==> src/rtl/uart_rx_word_controller.sv <==
// ---------------------------------------------------------------------------
// uart_rx_word_controller
//
// Read-side sequencer for the UART receive FIFO. Bytes are drained from the
// FIFO and packed little-endian into a word of BYTES_PER_WORD bytes. The word
// is offered to the consumer on a valid/ready handshake. If the line goes
// quiet in the middle of a word for longer than TIMEOUT_BYTES character
// times, the partial word is dropped and timeout_err pulses for one cycle.
// Dropping the partial word keeps later words aligned to byte 0.
//
// Ports
//   clk          : single clock
//   rst          : asynchronous, active-high reset
//   fifo_dout    : FIFO read data, valid the cycle after fifo_re
//   fifo_empty   : FIFO empty flag
//   fifo_re      : FIFO read enable (never asserted while fifo_empty)
//   word         : assembled word, byte 0 in [7:0]
//   word_valid   : word is available, held until word_ready
//   word_ready   : consumer accepts word
//   timeout_err  : one-cycle pulse when a partial word is discarded
//   busy         : partial word held or word_valid high
// ---------------------------------------------------------------------------
module uart_rx_word_controller #(
    parameter logic [31:0] CLOCK_FREQUENCY = 32'd100_000_000,
    parameter logic [31:0] BAUD_RATE       = 32'd115200,
    parameter logic [31:0] BYTES_PER_WORD  = 32'd4,
    parameter logic [31:0] TIMEOUT_BYTES   = 32'd4
) (
    input  logic                          clk,
    input  logic                          rst,
    input  logic [7:0]                    fifo_dout,
    input  logic                          fifo_empty,
    output logic                          fifo_re,
    output logic [8*BYTES_PER_WORD-1:0]   word,
    output logic                          word_valid,
    input  logic                          word_ready,
    output logic                          timeout_err,
    output logic                          busy
);

    // 10 bit times per character (start + 8 data + stop).
    localparam logic [31:0] TIMEOUT_CYCLES =
        TIMEOUT_BYTES * 32'd10 * (CLOCK_FREQUENCY / BAUD_RATE);
    localparam logic [31:0] TIMEOUT_LAST = TIMEOUT_CYCLES - 32'd1;

    // A single-byte word still needs a 1-bit index register.
    localparam int IDX_W = (BYTES_PER_WORD > 32'd1) ? $clog2(BYTES_PER_WORD) : 1;
    localparam logic [IDX_W-1:0] LAST_IDX = IDX_W'(BYTES_PER_WORD - 32'd1);
    localparam int NUM_LANES = int'(BYTES_PER_WORD);

    typedef enum logic [1:0] {
        FETCH   = 2'd0,
        CAPTURE = 2'd1,
        OUTPUT  = 2'd2
    } state_t;

    state_t                        r_state;
    state_t                        w_next_state;

    logic [IDX_W-1:0]              r_idx;
    logic [31:0]                   r_cnt;
    logic [8*BYTES_PER_WORD-1:0]   r_word;
    logic                          r_word_valid;
    logic                          r_timeout_err;

    // Decoded per-cycle events, produced by the output process.
    logic                          w_fifo_re;
    logic                          w_idle_wait;
    logic                          w_timeout_hit;
    logic                          w_last_byte;
    logic                          w_handshake;

    // -----------------------------------------------------------------------
    // FSM process 1: state register
    // -----------------------------------------------------------------------
    always_ff @(posedge clk or posedge rst) begin
        if (rst) begin
            r_state <= FETCH;
        end else begin
            r_state <= w_next_state;
        end
    end

    // -----------------------------------------------------------------------
    // FSM process 2: next-state logic
    // -----------------------------------------------------------------------
    always_comb begin
        w_next_state = r_state;
        case (r_state)
            FETCH: begin
                // A timeout keeps the FSM in FETCH; only a read leaves it.
                if (!fifo_empty) begin
                    w_next_state = CAPTURE;
                end
            end
            CAPTURE: begin
                if (r_idx == LAST_IDX) begin
                    w_next_state = OUTPUT;
                end else begin
                    w_next_state = FETCH;
                end
            end
            OUTPUT: begin
                if (r_word_valid && word_ready) begin
                    w_next_state = FETCH;
                end
            end
            default: begin
                w_next_state = FETCH;
            end
        endcase
    end

    // -----------------------------------------------------------------------
    // FSM process 3: output / event decode
    // -----------------------------------------------------------------------
    always_comb begin
        w_fifo_re     = 1'b0;
        w_idle_wait   = 1'b0;
        w_timeout_hit = 1'b0;
        w_last_byte   = 1'b0;
        w_handshake   = 1'b0;
        case (r_state)
            FETCH: begin
                w_fifo_re = !fifo_empty;
                // Counting only while a partial word is held; a pending read
                // takes priority over a terminal count in the same cycle.
                w_idle_wait   = fifo_empty && (r_idx != '0);
                w_timeout_hit = w_idle_wait && (r_cnt == TIMEOUT_LAST);
            end
            CAPTURE: begin
                w_last_byte = (r_idx == LAST_IDX);
            end
            OUTPUT: begin
                w_handshake = r_word_valid && word_ready;
            end
            default: begin
                w_fifo_re = 1'b0;
            end
        endcase
    end

    // -----------------------------------------------------------------------
    // Byte index and inter-byte timeout counter
    // -----------------------------------------------------------------------
    always_ff @(posedge clk or posedge rst) begin
        if (rst) begin
            r_idx         <= '0;
            r_cnt         <= '0;
            r_timeout_err <= 1'b0;
        end else begin
            r_timeout_err <= 1'b0;
            case (r_state)
                FETCH: begin
                    if (!fifo_empty) begin
                        r_cnt <= '0;
                    end else if (w_idle_wait) begin
                        if (w_timeout_hit) begin
                            r_idx         <= '0;
                            r_cnt         <= '0;
                            r_timeout_err <= 1'b1;
                        end else begin
                            r_cnt <= r_cnt + 32'd1;
                        end
                    end else begin
                        r_cnt <= '0;
                    end
                end
                CAPTURE: begin
                    if (w_last_byte) begin
                        r_idx <= '0;
                    end else begin
                        r_idx <= r_idx + IDX_W'(1);
                    end
                end
                default: begin
                    r_idx <= r_idx;
                end
            endcase
        end
    end

    // -----------------------------------------------------------------------
    // Word register and valid flag
    // -----------------------------------------------------------------------
    always_ff @(posedge clk or posedge rst) begin
        if (rst) begin
            r_word       <= '0;
            r_word_valid <= 1'b0;
        end else begin
            if (r_state == CAPTURE) begin
                for (int i = 0; i < NUM_LANES; i++) begin
                    if (r_idx == IDX_W'(i)) begin
                        r_word[i*8 +: 8] <= fifo_dout;
                    end
                end
                if (w_last_byte) begin
                    r_word_valid <= 1'b1;
                end
            end else if (w_handshake) begin
                // Clearing the word means stale lanes never leak into the
                // next word if it is later truncated by a timeout.
                r_word       <= '0;
                r_word_valid <= 1'b0;
            end
        end
    end

    assign fifo_re     = w_fifo_re;
    assign word        = r_word;
    assign word_valid  = r_word_valid;
    assign timeout_err = r_timeout_err;
    // Derived from registers only, so no combinational input-to-output path.
    assign busy        = (r_idx != '0) || r_word_valid;

endmodule

==> config.mk <==
export PLATFORM = ihp-sg13g2
export DESIGN_NAME = uart_rx_word_controller
export DESIGN_NICKNAME = d
export VERILOG_FILES = /design/src/rtl/uart_rx_word_controller.sv
export SDC_FILE = /design/constraint.sdc
export NUM_CORES = 1
export LEC_CHECK = 0
export ABC_AREA = 1
export BUFFER_PORTS_ARGS = -buffer_cell sg13g2_buf_2
export CAP_MARGIN = 40
export CORE_ASPECT_RATIO = 1.75
export CORE_MARGIN = 20
export CORE_UTILIZATION = 57
export DETAILED_ROUTE_END_ITERATION = 16
export PLACE_DENSITY = 0.82
export SYNTH_ARGS = -nofsm -noshare
export SYNTH_HDL_FRONTEND = slang
export SYNTH_SLANG_ARGS = --single-unit
==> constraint.sdc <==
create_clock -name clk -period 2.6 [get_ports clk]
set_input_delay 0.52 -clock clk [delete_from_list [all_inputs] [get_ports clk]]
set_output_delay 0.52 -clock clk [all_outputs]
set_load 0.01 [all_outputs]
== Word level (Yosys, flattened, before mapping) ==
Index checks and enable logic that the tools add are counted.

* Register bits: 70
* Output and inout port bits: 36

* Add/sub/neg operators: 2
* Equal/unequal tests: 16
* Muxes and demuxes: 30
* Reductions and logical operators: 17

{| class="wikitable"
|+ Operators by type and width
! operator !! number
|-
| $mux W32 || 5
|-
| $add A32 B1 Y32 const B || 1
|-
| $eq A32 B16 Y1 const B || 1
|-
| $mux W8 || 4
|-
| $mux W2 || 7
|-
| $ne A2 B2 Y1 const B || 7
|-
| $mux W1 || 12
|-
| $reduce_and A2 Y1 || 6
|-
| $eq A2 B2 Y1 const B || 3
|-
| $ne A2 B1 Y1 const B || 3
|-
| $pmux W2 S3 || 1
|-
| $reduce_bool A2 Y1 || 3
|-
| $eq A2 B1 Y1 const B || 2
|-
| $logic_not A2 Y1 || 2
|-
| $pmux W2 S2 || 1
|-
| $reduce_and A4 Y1 || 1
|-
| $logic_and A1 B1 Y1 || 3
|-
| $add A2 B1 Y2 const B || 1
|-
| $logic_not A1 Y1 || 1
|-
| $logic_or A1 B1 Y1 || 1
|}

== Longest topological paths before layout ==
Gate-level depths: netlist (run 1).

* Depth after elaboration: 8
* Depth in mapped cells: 18
* Mapped depth without buffers: 18

== Worst setup path before layout (run 1) ==
OpenSTA, ideal clock, no wires.

* Path kind: reg2reg
* Start point: reg r_cnt[1]
* End point: reg r_cnt[29]
* Arrival time: 1.979 ns
* Data required time: 2.473 ns
* Path slack: 0.494 ns
* Stages on the path, launching flop included: 19
* Buffers on the path: 0
* Cells stage by stage: dfrbpq_1 > nand2_2 > nor3_2 > nand4_1 > nor2_2 > nand4_1 > nand3b_1 > nor2_2 > nand4_1 > nor2_2 > nand2_2 > nor2_2 > nand3_1 > nor2_2 > nand3_1 > nor2_2 > nor2_1 > nand2_1 > o21ai_1

* Cells in the longest elaborated chain, start to end: 6
* Elaborated cells between the ends (all ways): 7

{| class="wikitable"
|+ Ends and longest elaborated chain
! what !! RTL line !! text
|-
| from (decl) || 61 || <nowiki>logic [31:0] r_cnt;</nowiki>
|-
| from (signal assigned) || 163 || <nowiki>r_cnt <= r_cnt + 32'd1;</nowiki>
|-
| branches (longest 3 deep; another with $add A32 B1 Y32) || - ||
|-
| $mux W32 * || 158 || <nowiki>if (w_timeout_hit) begin</nowiki>
|-
| $mux W32 * || 157 || <nowiki>end else if (w_idle_wait) begin</nowiki>
|-
| $mux W32 * || 155 || <nowiki>if (!fifo_empty) begin</nowiki>
|}

Mark *: on every way between the ends.
A chain may end at the register's enable or synchronous reset.

== Worst setup path after layout (run 1) ==
Same ends and word-level chain as after synthesis.

==> results of run 1 <==
==> metrics by stage <==
| step | power, mW | area (um2) | hold slack (ns) | std cells | utilization (%) |
|---|---|---|---|---|---|
| final | 3.46 | 6870 | 0.313 | 422 | 70.0 |
| after global routing | 3.61 | 6870 | 0.300 | 422 | 70.0 |
| after CTS | 3.49 | 6850 | 0.312 | 420 | 69.8 |
| after detailed placement | 2.71 | 6400 | 0.284 | 393 | 65.3 |
| after global placement | 2.69 | 6400 | 0.277 | 393 | 65.3 |
| after floorplan | 2.39 | 5890 | 0.262 | 334 | - |
==> critical path, delay by kind of cell (launching register included) <==
| kind | cells | cell delay (ns) |
|---|---|---|
| and+or+nand+nor | 17 | 1.97 |
| DFF | 1 | 0.19 |
| AOI/OAI and AO/OA | 1 | 0.04 |
==> flip-flops by register name (all words and copies together), names as in the netlist <==
name         flops
r_state          2
timeout_err      1
word_valid       1
r_idx            2
word            32
r_cnt           32
==> kinds of logic after synthesis <==
family | count (synthesis)
mux | 32
compound gates | 42
buf+inv | 52
simple gates | 138
flops | 70
==> layer usage <==
metal   wire [um]  vias up
Metal3       3880       59
Metal5          0        -
Metal2       5990     1135
Metal4        305        0
Metal1          -     1345
==> worst max-delay path by stage <==
| stage | start | end | slack [ns] | cells after the start |
|---|---|---|---|---|
| detailed placement | r_cnt[1] | r_cnt[30] | 0.30 | 17 |
| CTS | r_cnt[1] | r_cnt[30] | 0.26 | 17 |
| floorplan | r_cnt[1] | r_cnt[29] | 0.49 | 18 |
| finish | r_cnt[1] | r_cnt[29] | 0.27 | 18 |
| global route | r_cnt[1] | r_cnt[30] | 0.06 | 17 |
| global placement | r_cnt[1] | r_cnt[29] | 0.40 | 18 |
==> synthesized netlist by cell type, drive strengths merged <==
cell     n
dfrbpq  70
nand2b   4
mux2    32
nand3b   3
inv     45
nand4   10
nor2    22
a21oi   13
o21ai   28
nor3     6
nand2   48
nand3   31
nor2b    9
a22oi    1
buf      7
nor4     5
==> power groups by stage <==
stage | logic, mW | clock network (mW) | registers [mW]
floorplan | 0.409 | 0 | 1.98
global placement | 0.750 | 0 | 1.94
detailed placement | 0.763 | 0 | 1.95
CTS | 0.771 | 0.781 | 1.93
global route | 0.835 | 0.822 | 1.96
finish | 0.757 | 0.771 | 1.93
==> cell type report <==
| type | count | share of cell area, % |
|---|---|---|
| Sequential cell | 70 | 49.9 |
| Multi-Input combinational cell | 212 | 31.5 |
| Timing Repair Buffer | 68 | 8.46 |
| Clock buffer | 17 | 5.71 |
| Inverter | 45 | 3.59 |
| Clock inverter | 10 | 0.793 |
==> reports/metrics.json, run 1 <==
{
  "comb_power_share_pct": 21.9,
  "criticalPathCategory": "flip-flop to flip-flop",
  "dp_slack_ns": 0.303,
  "timing.critical_path.required_ns": 2.82,
  "cts-root-buf": "sg13g2_buf_4",
  "drv.max_cap_violation_count": 0,
  "r2r_cells": 18,
  "chipHeight_um": 174,
  "htreeDepth": 4,
  "top_usage_layer": "Metal2",
  "cts.sinks": 70,
  "postSynthRegisterBits": 70,
  "worst_reg2reg_path_startpoint": "r_cnt[1]",
  "final_layout_size_suffix_gt1_share_pct": 17.8,
  "critical_path_arrival_ns": 2.54,
  "floorplan.die.width_um": 117,
  "failed_checks": "fanout limit",
  "num-fill-cells": 442,
  "vias": 2539,
  "synth.largest_area_cell": "sg13g2_dfrbpq_1",
  "postSynthNetCount": 346,
  "grt_max_degree": 17,
  "holdBufCountCts": 0,
  "leakage_nw": 228,
  "grt_pass1_wl_um": 16400,
  "cts-buffers-inserted": 17,
  "syn_inst": 334,
  "crit_path_start_kind": "flip-flop",
  "vdd_ir_drop_max_mv": 3.76,
  "post_cts_resized": 0,
  "diodes": 0,
  "synth.top_cells.by_area": "sg13g2_dfrbpq_1 58%, sg13g2_mux2_1 9.9%, sg13g2_nand2_1 5.7%, sg13g2_nand3_1 4.8%, sg13g2_o21ai_1 4.3%",
  "reg_area_um2": 3430,
  "cellInternalPower_mw": 2.67,
  "fanout_violations": 1,
  "grt_setup_unrepaired": "no",
  "timing.critical_path.slowest_stage_cell": "sg13g2_nand3b_1",
  "grt.metal3_usage_pct": 9.81,
  "worst-slew-pin-transition_ns": 0.636,
  "min-delay-start": "r_cnt[31]",
  "synth_area_per_cell_um2": 17.6,
  "num_tap_cells": 0,
  "tns_ns": 0,
  "p_clk_share_pct": 22.3,
  "nNetsFinal": 426,
  "boundary_pins": 48,
  "cp_common_cell": "sg13g2_nor2_2",
  "power.share.sequential_pct": 55.8,
  "overflow": 0,
  "detail-route-antenna-nets": 0,
  "first_iter_violations": 108,
  "post_cts.repair.setup_buffers": 0,
  "grt.metal4_usage_pct": 0,
  "setup_violations": 0,
  "rr_endpoint": "r_cnt[29]",
  "fin_clk_skew_ns": 0.00501,
  "synth-seq-area-share_pct": 58.2,
  "max_clock_freq_ghz": 0.430,
  "post_synth_xor_area_fraction_pct": 0,
  "die_footprint_um2": 20400,
  "synth.distinct_cells": 21,
  "post-route-period-util_pct": 89.5,
  "period_minus_slack_ns": 2.33,
  "run_status": "complete, but fails checks",
  "layout.cells.most_common": "sg13g2_dfrbpq_1",
  "multiplexer_share_of_the_synthesized_area_pct": 9.86,
  "sink_of_the_worst_hold_path": "r_cnt[31]",
  "main_combinational_cell_family_by_area_after_synthesis": "simple AND/OR/NAND/NOR gates",
  "timing.critical_path.slowest_cell_delay_ns": 0.22,
  "power_density_nw_per_um2": 504,
  "synth-simple-area-share_pct": 20.4,
  "multi_input_area_um2": 2160,
  "place.gp.congestion": 0.535,
  "critical_path.endpoint_type": "flip-flop",
  "synth-warning-count": 1,
  "layout_setup_ws_ns": 0.273,
  "layout.cells.most_common_list": "70 x sg13g2_dfrbpq_1, 54 x sg13g2_inv_1, 48 x sg13g2_buf_2, 46 x sg13g2_nand2_1, 32 x sg13g2_mux2_1",
  "grt_pass1_vias": 2552,
  "vias_per_cell": 6.02,
  "dp_hpwl_um": 7790,
  "synth-compound-area-share_pct": 6.50,
  "number_of_detailed_routing_iterations_run_before_antenna_repair": 4,
  "hold-path-cell-count": 2,
  "clk-insertion-delay-late_ns": 0.33,
  "antenna_found_initial": 0,
  "timing.hold.worst.class": "flip-flop to flip-flop",
  "final-max-slew-violation-count": 0,
  "core_area_um2": 9810,
  "tritoncts": "done",
  "p_sw_share_pct": 22.9,
  "final-hold-violation-count": 0,
  "total_switching_power_mw": 0.791,
  "cts_clock_pin_slew_for_the_worst_setup_and_hold_paths_ns": 0.03,
  "yosysTopAreaCellShare_pct": 58.2,
  "floorplan.initialDensity_pct": 60.1,
  "crit_path_max_fanout": 5,
  "drt_drc_violations_left": 0,
  "r2r_setup_slack_ns": 0.27,
  "worstPathCellList": "nand2_2 -> nor3_2 -> nand4_1 -> nor2_2 -> nand4_1 -> nand3b_1 -> nor2_2 -> nand4_1 -> nor2_2 -> nand2_2 -> nor2_2 -> nand3_1 -> nor2_2 -> nand3_1 -> nor2_2 -> nor2_1 -> nand2_1 -> o21ai_1",
  "routed_wl_per_cell_um": 24.1,
  "detail_route.wirelength_um": 10200,
  "relSlewSlack_pct": 74.6,
  "std_cell_rows": 34,
  "cts-root-to-sink-buffers": 2,
  "global_route.usage.total_pct": 7.28,
  "area_growth_syn_to_layout_pct": 16.5,
  "placement.io_buffers": 47,
  "netlist_area_um2": 5890,
  "grtUsagemetal2_pct": 20.7
}
No activity file was read; power rests on OpenSTA's default activity.
==> run 2: changes to the inputs <==
CORE_UTILIZATION = 61   (was 57)
PLACE_DENSITY = 0.87   (was 0.82)
SKIP_CTS_REPAIR_TIMING = 1   (was not set)
clock period = 3 ns   (was 2.6 ns; I/O delays follow)
==> run 2 against run 1 <==
The flow still finishes with violations (fanout limit). Die area is 4.7% lower. Combinational power down 11%. Design area shrank 0.32%. Cell count fell by 0.71%. Clock-buffer cell count stayed put. Non-clock buffer count down 3. Worst setup slack gained 0.15 ns. Critical path depth decreased by 1. Total power fell by 12%. Via count increased by 2.6%. Sequential share of layout area increased by 0.16 points.
==> reports/metrics.json, run 2 (same netlist as run 1, synthesis figures left out) <==
{
  "critical_path_arrival": {"value": 2.78, "unit": "ns", "change": "+0.24 ns"},
  "cts-root-buf": "sg13g2_buf_4",
  "grt.metal4_usage": {"value": 0, "unit": "%", "change": "unchanged"},
  "global_route.usage.total": {"value": 8.27, "unit": "%", "change": "+0.99 points"},
  "antenna_found_initial": {"value": 0, "change": "unchanged"},
  "worst-slew-pin-transition": {"value": 0.664, "unit": "ns", "change": "+0.0281 ns"},
  "sink_of_the_worst_hold_path": "r_cnt[3]",
  "vias": {"value": 2604, "change": "+2.6%"},
  "detail_route.wirelength": {"value": 10800, "unit": "um", "change": "+6.3%"},
  "criticalPathCategory": "flip-flop to flip-flop",
  "rr_endpoint": "r_cnt[30]",
  "drt_drc_violations_left": {"value": 0, "change": "unchanged"},
  "num-fill-cells": {"value": 361, "change": "-18%"},
  "placement.io_buffers": {"value": 47, "change": "unchanged"},
  "boundary_pins": {"value": 48, "change": "unchanged"},
  "detail-route-antenna-nets": {"value": 0, "change": "unchanged"},
  "routed_wl_per_cell": {"value": 25.8, "unit": "um", "change": "+7.0%"},
  "crit_path_max_fanout": {"value": 5, "change": "unchanged"},
  "grt.metal3_usage": {"value": 10.5, "unit": "%", "change": "+0.68 points"},
  "cts.sinks": {"value": 70, "change": "unchanged"},
  "core_area": {"value": 9220, "unit": "um2", "change": "-6.0%"},
  "layout_setup_ws": {"value": 0.422, "unit": "ns", "change": "+0.149 ns"},
  "area_growth_syn_to_layout_pct": 16.2,
  "final-max-slew-violation-count": {"value": 0, "change": "unchanged"},
  "tns": {"value": 0, "unit": "ns", "change": "unchanged"},
  "vdd_ir_drop_max": {"value": 3.10, "unit": "mV", "change": "-18%"},
  "fanout_violations": {"value": 1, "change": "unchanged"},
  "std_cell_rows": {"value": 33, "change": "-2.9%"},
  "chipHeight": {"value": 170, "unit": "um", "change": "-2.6%"},
  "num_tap_cells": {"value": 0, "change": "unchanged"},
  "cts-buffers-inserted": {"value": 17, "change": "unchanged"},
  "critical_path.endpoint_type": "flip-flop",
  "grt_max_degree": {"value": 17, "change": "unchanged"},
  "layout.cells.most_common_list": "70 x sg13g2_dfrbpq_1, 54 x sg13g2_inv_1, 48 x sg13g2_buf_2, 46 x sg13g2_nand2_1, 32 x sg13g2_mux2_1",
  "diodes": {"value": 0, "change": "unchanged"},
  "period_minus_slack": {"value": 2.58, "unit": "ns", "change": "+0.251 ns"},
  "timing.critical_path.slowest_cell_delay": {"value": 0.28, "unit": "ns", "change": "+0.06 ns"},
  "r2r_setup_slack": {"value": 0.42, "unit": "ns", "change": "+0.15 ns"},
  "floorplan.initialDensity": {"value": 63.9, "unit": "%", "change": "+3.8 points"},
  "timing.critical_path.required": {"value": 3.20, "unit": "ns", "change": "+0.38 ns"},
  "timing.hold.worst.class": "flip-flop to flip-flop",
  "metal3WireLength": {"value": 4050, "unit": "um", "change": "+4.5%"},
  "die_footprint": {"value": 19400, "unit": "um2", "change": "-4.7%"},
  "timing.critical_path.slowest_stage_cell": "sg13g2_nand4_1",
  "drv.max_cap_violation_count": {"value": 0, "change": "unchanged"},
  "worst_reg2reg_path_startpoint": "r_cnt[1]",
  "htreeDepth": {"value": 4, "change": "unchanged"},
  "p_sw_share": {"value": 23.7, "unit": "%", "change": "+0.88 points"},
  "grt_pass1_vias": {"value": 2574, "change": "+0.86%"},
  "vias_per_cell": {"value": 6.21, "change": "+3.3%"},
  "number_of_detailed_routing_iterations_run_before_antenna_repair": {"value": 4, "change": "unchanged"},
  "post-route-period-util": {"value": 85.9, "unit": "%", "change": "-3.6 points"},
  "power_density": {"value": 443, "unit": "nW/um2", "change": "-12%"},
  "tritoncts": "done",
  "run_status": "complete, but fails checks",
  "crit_path_start_kind": "flip-flop",
  "cp_common_cell": "sg13g2_nor2_2",
  "cellInternalPower": {"value": 2.31, "unit": "mW", "change": "-13%"},
  "totalPowerFinal": {"value": 3.03, "unit": "mW", "change": "-12%"},
  "dp_slack": {"value": 0.491, "unit": "ns", "change": "+0.188 ns"},
  "hold-path-cell-count": {"value": 2, "change": "unchanged"},
  "dp_hpwl": {"value": 7930, "unit": "um", "change": "+1.7%"},
  "comb_power_share": {"value": 22.3, "unit": "%", "change": "+0.4 points"},
  "cts-root-to-sink-buffers": {"value": 2, "change": "unchanged"},
  "relSlewSlack": {"value": 73.5, "unit": "%", "change": "-1.1 points"},
  "failed_checks": "fanout limit",
  "top_usage_layer": "Metal2",
  "grt_pass1_wl": {"value": 17300, "unit": "um", "change": "+5.6%"},
  "first_iter_violations": {"value": 150, "change": "+39%"},
  "min-delay-start": "r_cnt[3]",
  "overflow": {"value": 0, "change": "unchanged"},
  "grt_setup_unrepaired": "no",
  "layout.cells.most_common": "sg13g2_dfrbpq_1",
  "p_clk_share": {"value": 22.1, "unit": "%", "change": "-0.2 points"},
  "cts_clock_pin_slew_for_the_worst_setup_and_hold_paths": {"value": 0.03, "unit": "ns", "change": "about the same"},
  "place.gp.congestion": {"value": 0.453, "change": "-15%"},
  "worstPathCellList": "nand2_2 -> nor3_2 -> nand4_1 -> nor2_2 -> nand4_1 -> nand3b_1 -> nor2_2 -> nand4_1 -> nor2_2 -> nand2_2 -> nor2_2 -> nand3_1 -> nor2_2 -> nand3_1 -> nor2_2 -> a21oi_1 -> nor2b_1",
  "total_switching_power": {"value": 0.720, "unit": "mW", "change": "-9.0%"},
  "fin_clk_skew": {"value": 0.00285, "unit": "ns", "change": "-0.00217 ns"},
  "final_layout_size_suffix_gt1_share": {"value": 17.9, "unit": "%", "change": "+0.13 points"},
  "final-hold-violation-count": {"value": 0, "change": "unchanged"},
  "setup_violations": {"value": 0, "change": "unchanged"},
  "metal2Wirelength": {"value": 6490, "unit": "um", "change": "+8.3%"},
  "wl_metal4": {"value": 273, "unit": "um", "change": "-10%"},
  "power.share.sequential": {"value": 55.5, "unit": "%", "change": "-0.3 points"},
  "clk-insertion-delay-late": {"value": 0.33, "unit": "ns", "change": "about the same"},
  "max_clock_freq": {"value": 0.388, "unit": "GHz", "change": "-9.7%"},
  "floorplan.die.width": {"value": 114, "unit": "um", "change": "-2.2%"},
  "leakage": {"value": 198, "unit": "nW", "change": "-13%"},
  "r2r_cells": {"value": 17, "change": "-1"},
  "nNetsFinal": {"value": 423, "change": "-0.70%"},
  "grtUsagemetal2": {"value": 24.1, "unit": "%", "change": "+3.4 points"},
  "postLayoutCoreUtil": {"value": 74.2, "unit": "%", "change": "+4.2 points"}
}
==> run 2: changes by cell type in the layout (fill, tap and decap cells not counted) <==
cell          delta
sg13g2_buf_1     -3
==> run 2: stage by stage <==
stage	cell area (um2)	instances	hold WS, ns
after global placement	6400	392	0.272
after CTS	6840	419	0.294
after floorplan	5890	334	0.262
after detailed placement	6400	392	0.284
after global routing	6840	419	0.313
final	6840	419	0.297
==> run 2: power by group through the flow <==
stage | logic, mW | registers, mW | clock network (mW)
2_1_floorplan | 0.355 | 1.71 | 0
3_3_place_gp | 0.646 | 1.68 | 0
3_5_place_dp | 0.668 | 1.69 | 0
4_1_cts | 0.682 | 1.68 | 0.679
5_1_grt | 0.734 | 1.70 | 0.722
6_report | 0.677 | 1.68 | 0.672
==> run 2: critical path, delay by kind of cell, from the launching register on <==
family	cells	cell delay, ns
simple gates	16	2.16
flops	1	0.19
compound gates	1	0.07
==> run 2: per-layer routing <==
metal	part of all wire (%)	vias up
Metal3	37	63
Metal5	0	-
Metal2	60	1207
Metal1	-	1334
Metal4	2.5	0
==> run 2: worst max path at each step <==
stage | from | to | cells past startpoint
floorplan | r_cnt[1] | r_cnt[29] | 18
global placement | r_cnt[1] | r_cnt[29] | 18
detailed placement | r_cnt[1] | r_cnt[30] | 17
CTS | r_cnt[1] | r_cnt[30] | 17
global route | r_cnt[1] | r_cnt[30] | 17
finish | r_cnt[1] | r_cnt[30] | 17
==> run 2: cell type report <==
| class | count | area (um2) | share of cell area [%] |
|---|---|---|---|
| repair buffers | 65 | 559 | 8.17 |
| clock buffers | 17 | 392 | 5.73 |
| inverters | 45 | 247 | 3.61 |
| multi-input cells | 212 | 2160 | 31.6 |
| clock inverters | 10 | 54.4 | 0.795 |
| flip-flops and latches | 70 | 3430 | 50.1 |
==> run 3: changes to the inputs <==
CORE_UTILIZATION = 51   (was 61)
PLACE_DENSITY = 0.77   (was 0.87)
clock period = 2.3 ns   (was 3 ns; I/O delays follow)
==> run 3 against run 2 <==
The flow still finishes with violations (fanout limit). Combinational power up 28%. Cell count rose by 8.4%. Clock skew grew 0.00084 ns. Sequential power is 30% higher. Die area grew 14%. First-iteration DRC count shrank 1.3%. Total power grew 29%. Hold slack lost 0.036 ns. Non-clock buffer count up 35.
==> reports/metrics.json, run 3 (same netlist as run 1, synthesis figures left out) <==
{
  "drt_drc_violations_left": {"value": 0, "change": "unchanged"},
  "std_cell_rows": {"value": 36, "change": "+9.1%"},
  "critical_path.endpoint_type": "flip-flop",
  "diodes": {"value": 0, "change": "unchanged"},
  "layout_setup_ws": {"value": 0.0119, "unit": "ns", "change": "-0.410 ns"},
  "grt_setup_unrepaired": "yes",
  "die_footprint": {"value": 22100, "unit": "um2", "change": "+14%"},
  "relSlewSlack": {"value": 74.5, "unit": "%", "change": "+1.0 points"},
  "cts.sinks": {"value": 70, "change": "unchanged"},
  "postPlaceCellArea": {"value": 6420, "unit": "um2", "change": "+0.31%"},
  "metal2Wirelength": {"value": 6180, "unit": "um", "change": "-4.8%"},
  "final-max-slew-violation-count": {"value": 0, "change": "unchanged"},
  "detail_route.wirelength": {"value": 10800, "unit": "um", "change": "-0.45%"},
  "vdd_ir_drop_max": {"value": 5.35, "unit": "mV", "change": "+73%"},
  "failed_checks": "fanout limit",
  "critical_path_arrival": {"value": 2.49, "unit": "ns", "change": "-0.29 ns"},
  "routed_wl_per_cell": {"value": 23.7, "unit": "um", "change": "-8.1%"},
  "clk-insertion-delay-late": {"value": 0.33, "unit": "ns", "change": "about the same"},
  "chipHeight": {"value": 182, "unit": "um", "change": "+7.2%"},
  "area_growth_syn_to_layout_pct": 21.1,
  "cp_common_cell": "sg13g2_nor2_2",
  "cts_clock_pin_slew_for_the_worst_setup_and_hold_paths": {"value": 0.03, "unit": "ns", "change": "about the same"},
  "placement.io_buffers": {"value": 47, "change": "unchanged"},
  "final_layout_size_suffix_gt1_share": {"value": 18.3, "unit": "%", "change": "+0.38 points"},
  "global_route.usage.total": {"value": 6.74, "unit": "%", "change": "-1.5 points"},
  "wl_metal4": {"value": 546, "unit": "um", "change": "+100%"},
  "post-route-period-util": {"value": 99.5, "unit": "%", "change": "+14 points"},
  "criticalPathCategory": "flip-flop to flip-flop",
  "place.gp.congestion": {"value": 0.453, "change": "unchanged"},
  "cts-buffers-inserted": {"value": 17, "change": "unchanged"},
  "floorplan.die.width": {"value": 121, "unit": "um", "change": "+6.1%"},
  "fin_area": {"value": 7130, "unit": "um2", "change": "+4.2%"},
  "timing.critical_path.slowest_cell_delay": {"value": 0.19, "unit": "ns", "change": "-0.09 ns"},
  "floorplan.initialDensity": {"value": 53.7, "unit": "%", "change": "-10 points"},
  "tritoncts": "done",
  "number_of_detailed_routing_iterations_run_before_antenna_repair": {"value": 4, "change": "unchanged"},
  "cts-root-buf": "sg13g2_buf_4",
  "metal3WireLength": {"value": 4040, "unit": "um", "change": "-0.25%"},
  "htreeDepth": {"value": 4, "change": "unchanged"},
  "fin_clk_skew": {"value": 0.00369, "unit": "ns", "change": "+0.000841 ns"},
  "critical_path.top_delay_family": "simple AND/OR/NAND/NOR gates",
  "cts-root-to-sink-buffers": {"value": 2, "change": "unchanged"},
  "fin_hold_ws": {"value": 0.261, "unit": "ns", "change": "-0.0363 ns"},
  "leakage": {"value": 289, "unit": "nW", "change": "+46%"},
  "power_density": {"value": 549, "unit": "nW/um2", "change": "+24%"},
  "crit_path_max_fanout": {"value": 4, "change": "-1"},
  "detail-route-antenna-nets": {"value": 0, "change": "unchanged"},
  "worstPathBufferInverterCount": {"value": 2, "change": "+2"},
  "nNetsFinal": {"value": 458, "change": "+8.3%"},
  "timing.critical_path.required": {"value": 2.50, "unit": "ns", "change": "-0.70 ns"},
  "grt_max_degree": {"value": 17, "change": "unchanged"},
  "vias": {"value": 2734, "change": "+5.0%"},
  "grt_pass1_wl": {"value": 16400, "unit": "um", "change": "-5.7%"},
  "layout.cells.most_common": "sg13g2_dfrbpq_1",
  "drv.max_cap_violation_count": {"value": 0, "change": "unchanged"},
  "timing.hold.worst.class": "primary input to flip-flop",
  "grt_pass1_vias": {"value": 2552, "change": "-0.85%"},
  "boundary_pins": {"value": 48, "change": "unchanged"},
  "antenna_found_initial": {"value": 0, "change": "unchanged"},
  "worst-slew-pin-transition": {"value": 0.639, "unit": "ns", "change": "-0.0251 ns"},
  "first_iter_violations": {"value": 148, "change": "-1.3%"},
  "final-hold-violation-count": {"value": 0, "change": "unchanged"},
  "setup_violations": {"value": 0, "change": "unchanged"},
  "num_tap_cells": {"value": 0, "change": "unchanged"},
  "overflow": {"value": 0, "change": "unchanged"},
  "run_status": "complete, but fails checks",
  "timing.critical_path.slowest_stage_cell": "sg13g2_dfrbpq_2",
  "dp_slack": {"value": 0.0374, "unit": "ns", "change": "-0.454 ns"},
  "layout.cells.most_common_list": "69 x sg13g2_dfrbpq_1, 54 x sg13g2_inv_1, 52 x sg13g2_buf_1, 48 x sg13g2_buf_2, 42 x sg13g2_nand2_1",
  "core_area": {"value": 11000, "unit": "um2", "change": "+19%"},
  "fanout_violations": {"value": 1, "change": "unchanged"},
  "num-fill-cells": {"value": 514, "change": "+42%"},
  "dp_hpwl": {"value": 7950, "unit": "um", "change": "+0.26%"},
  "vias_per_cell": {"value": 6.02, "change": "-3.1%"},
  "worstPathCellList": "nand2_2 -> nor3_2 -> nand4_1 -> nor2_2 -> nand4_1 -> nand3b_1 -> nor2_2 -> nand4_1 -> nor2_2 -> nand2_2 -> nor2_2 -> nand3_1 -> nor2_2 -> buf_2 -> buf_1 -> nand3_1 -> nand2_1 -> nand3_1 -> o21ai_1",
  "max_clock_freq": {"value": 0.437, "unit": "GHz", "change": "+13%"},
  "crit_path_start_kind": "flip-flop",
  "period_minus_slack": {"value": 2.29, "unit": "ns", "change": "-0.290 ns"}
}
-- run 3: cell types whose count changed in the layout (fill, tap and decap cells not counted), sizes merged --
cell	delta
buf	+35
-- run 3: power by group --
group          internal (mW)  switching, mW
combinational          0.404          0.463
clock                  0.536          0.326
sequential              2.08          0.105
total                   3.02          0.895
-- run 3: worst paths after layout --
kind	startpoint	endpoint	slack, ns	depth (start not counted)
setup / recovery	r_cnt[1]	r_cnt[27]	0.01	19
hold / removal	fifo_empty	r_state[0]	0.26	2
setup reg to reg	r_cnt[1]	r_cnt[27]	0.01	19
hold reg to reg	r_cnt[3]	r_cnt[3]	0.30	2
max in group asynchronous	rst	word[18]	1.32	4
min in group asynchronous	rst	r_cnt[23]	0.47	2
-- run 3: layer usage --
layer   track usage (%)  part of all wire (%)
Metal5                0                     0
Metal4            0.209                   5.1
Metal3             8.99                    38
Metal2             18.8                    57
-- run 3: stage by stage --
| stage | power [mW] | util (%) | instances | setup TNS (ns) |
|---|---|---|---|---|
| global placement | 3.05 | 58.5 | 395 | 0 |
| detailed placement | 3.07 | 58.5 | 395 | 0 |
| global route | 4.10 | 65.0 | 454 | -1.16 |
| floorplan | 2.70 | - | 334 | 0 |
| CTS | 3.95 | 62.5 | 422 | -0.0284 |
| finish | 3.92 | 65.0 | 454 | 0 |
-- run 3: cell type report --
| class | instances | area [um2] | area share, % |
|---|---|---|---|
| Clock buffer | 17 | 392 | 5.49 |
| Clock inverter | 10 | 54.4 | 0.763 |
| Inverter | 45 | 247 | 3.46 |
| Multi-Input combinational cell | 212 | 2200 | 30.8 |
| Sequential cell | 70 | 3430 | 48.1 |
| Timing Repair Buffer | 100 | 813 | 11.4 |
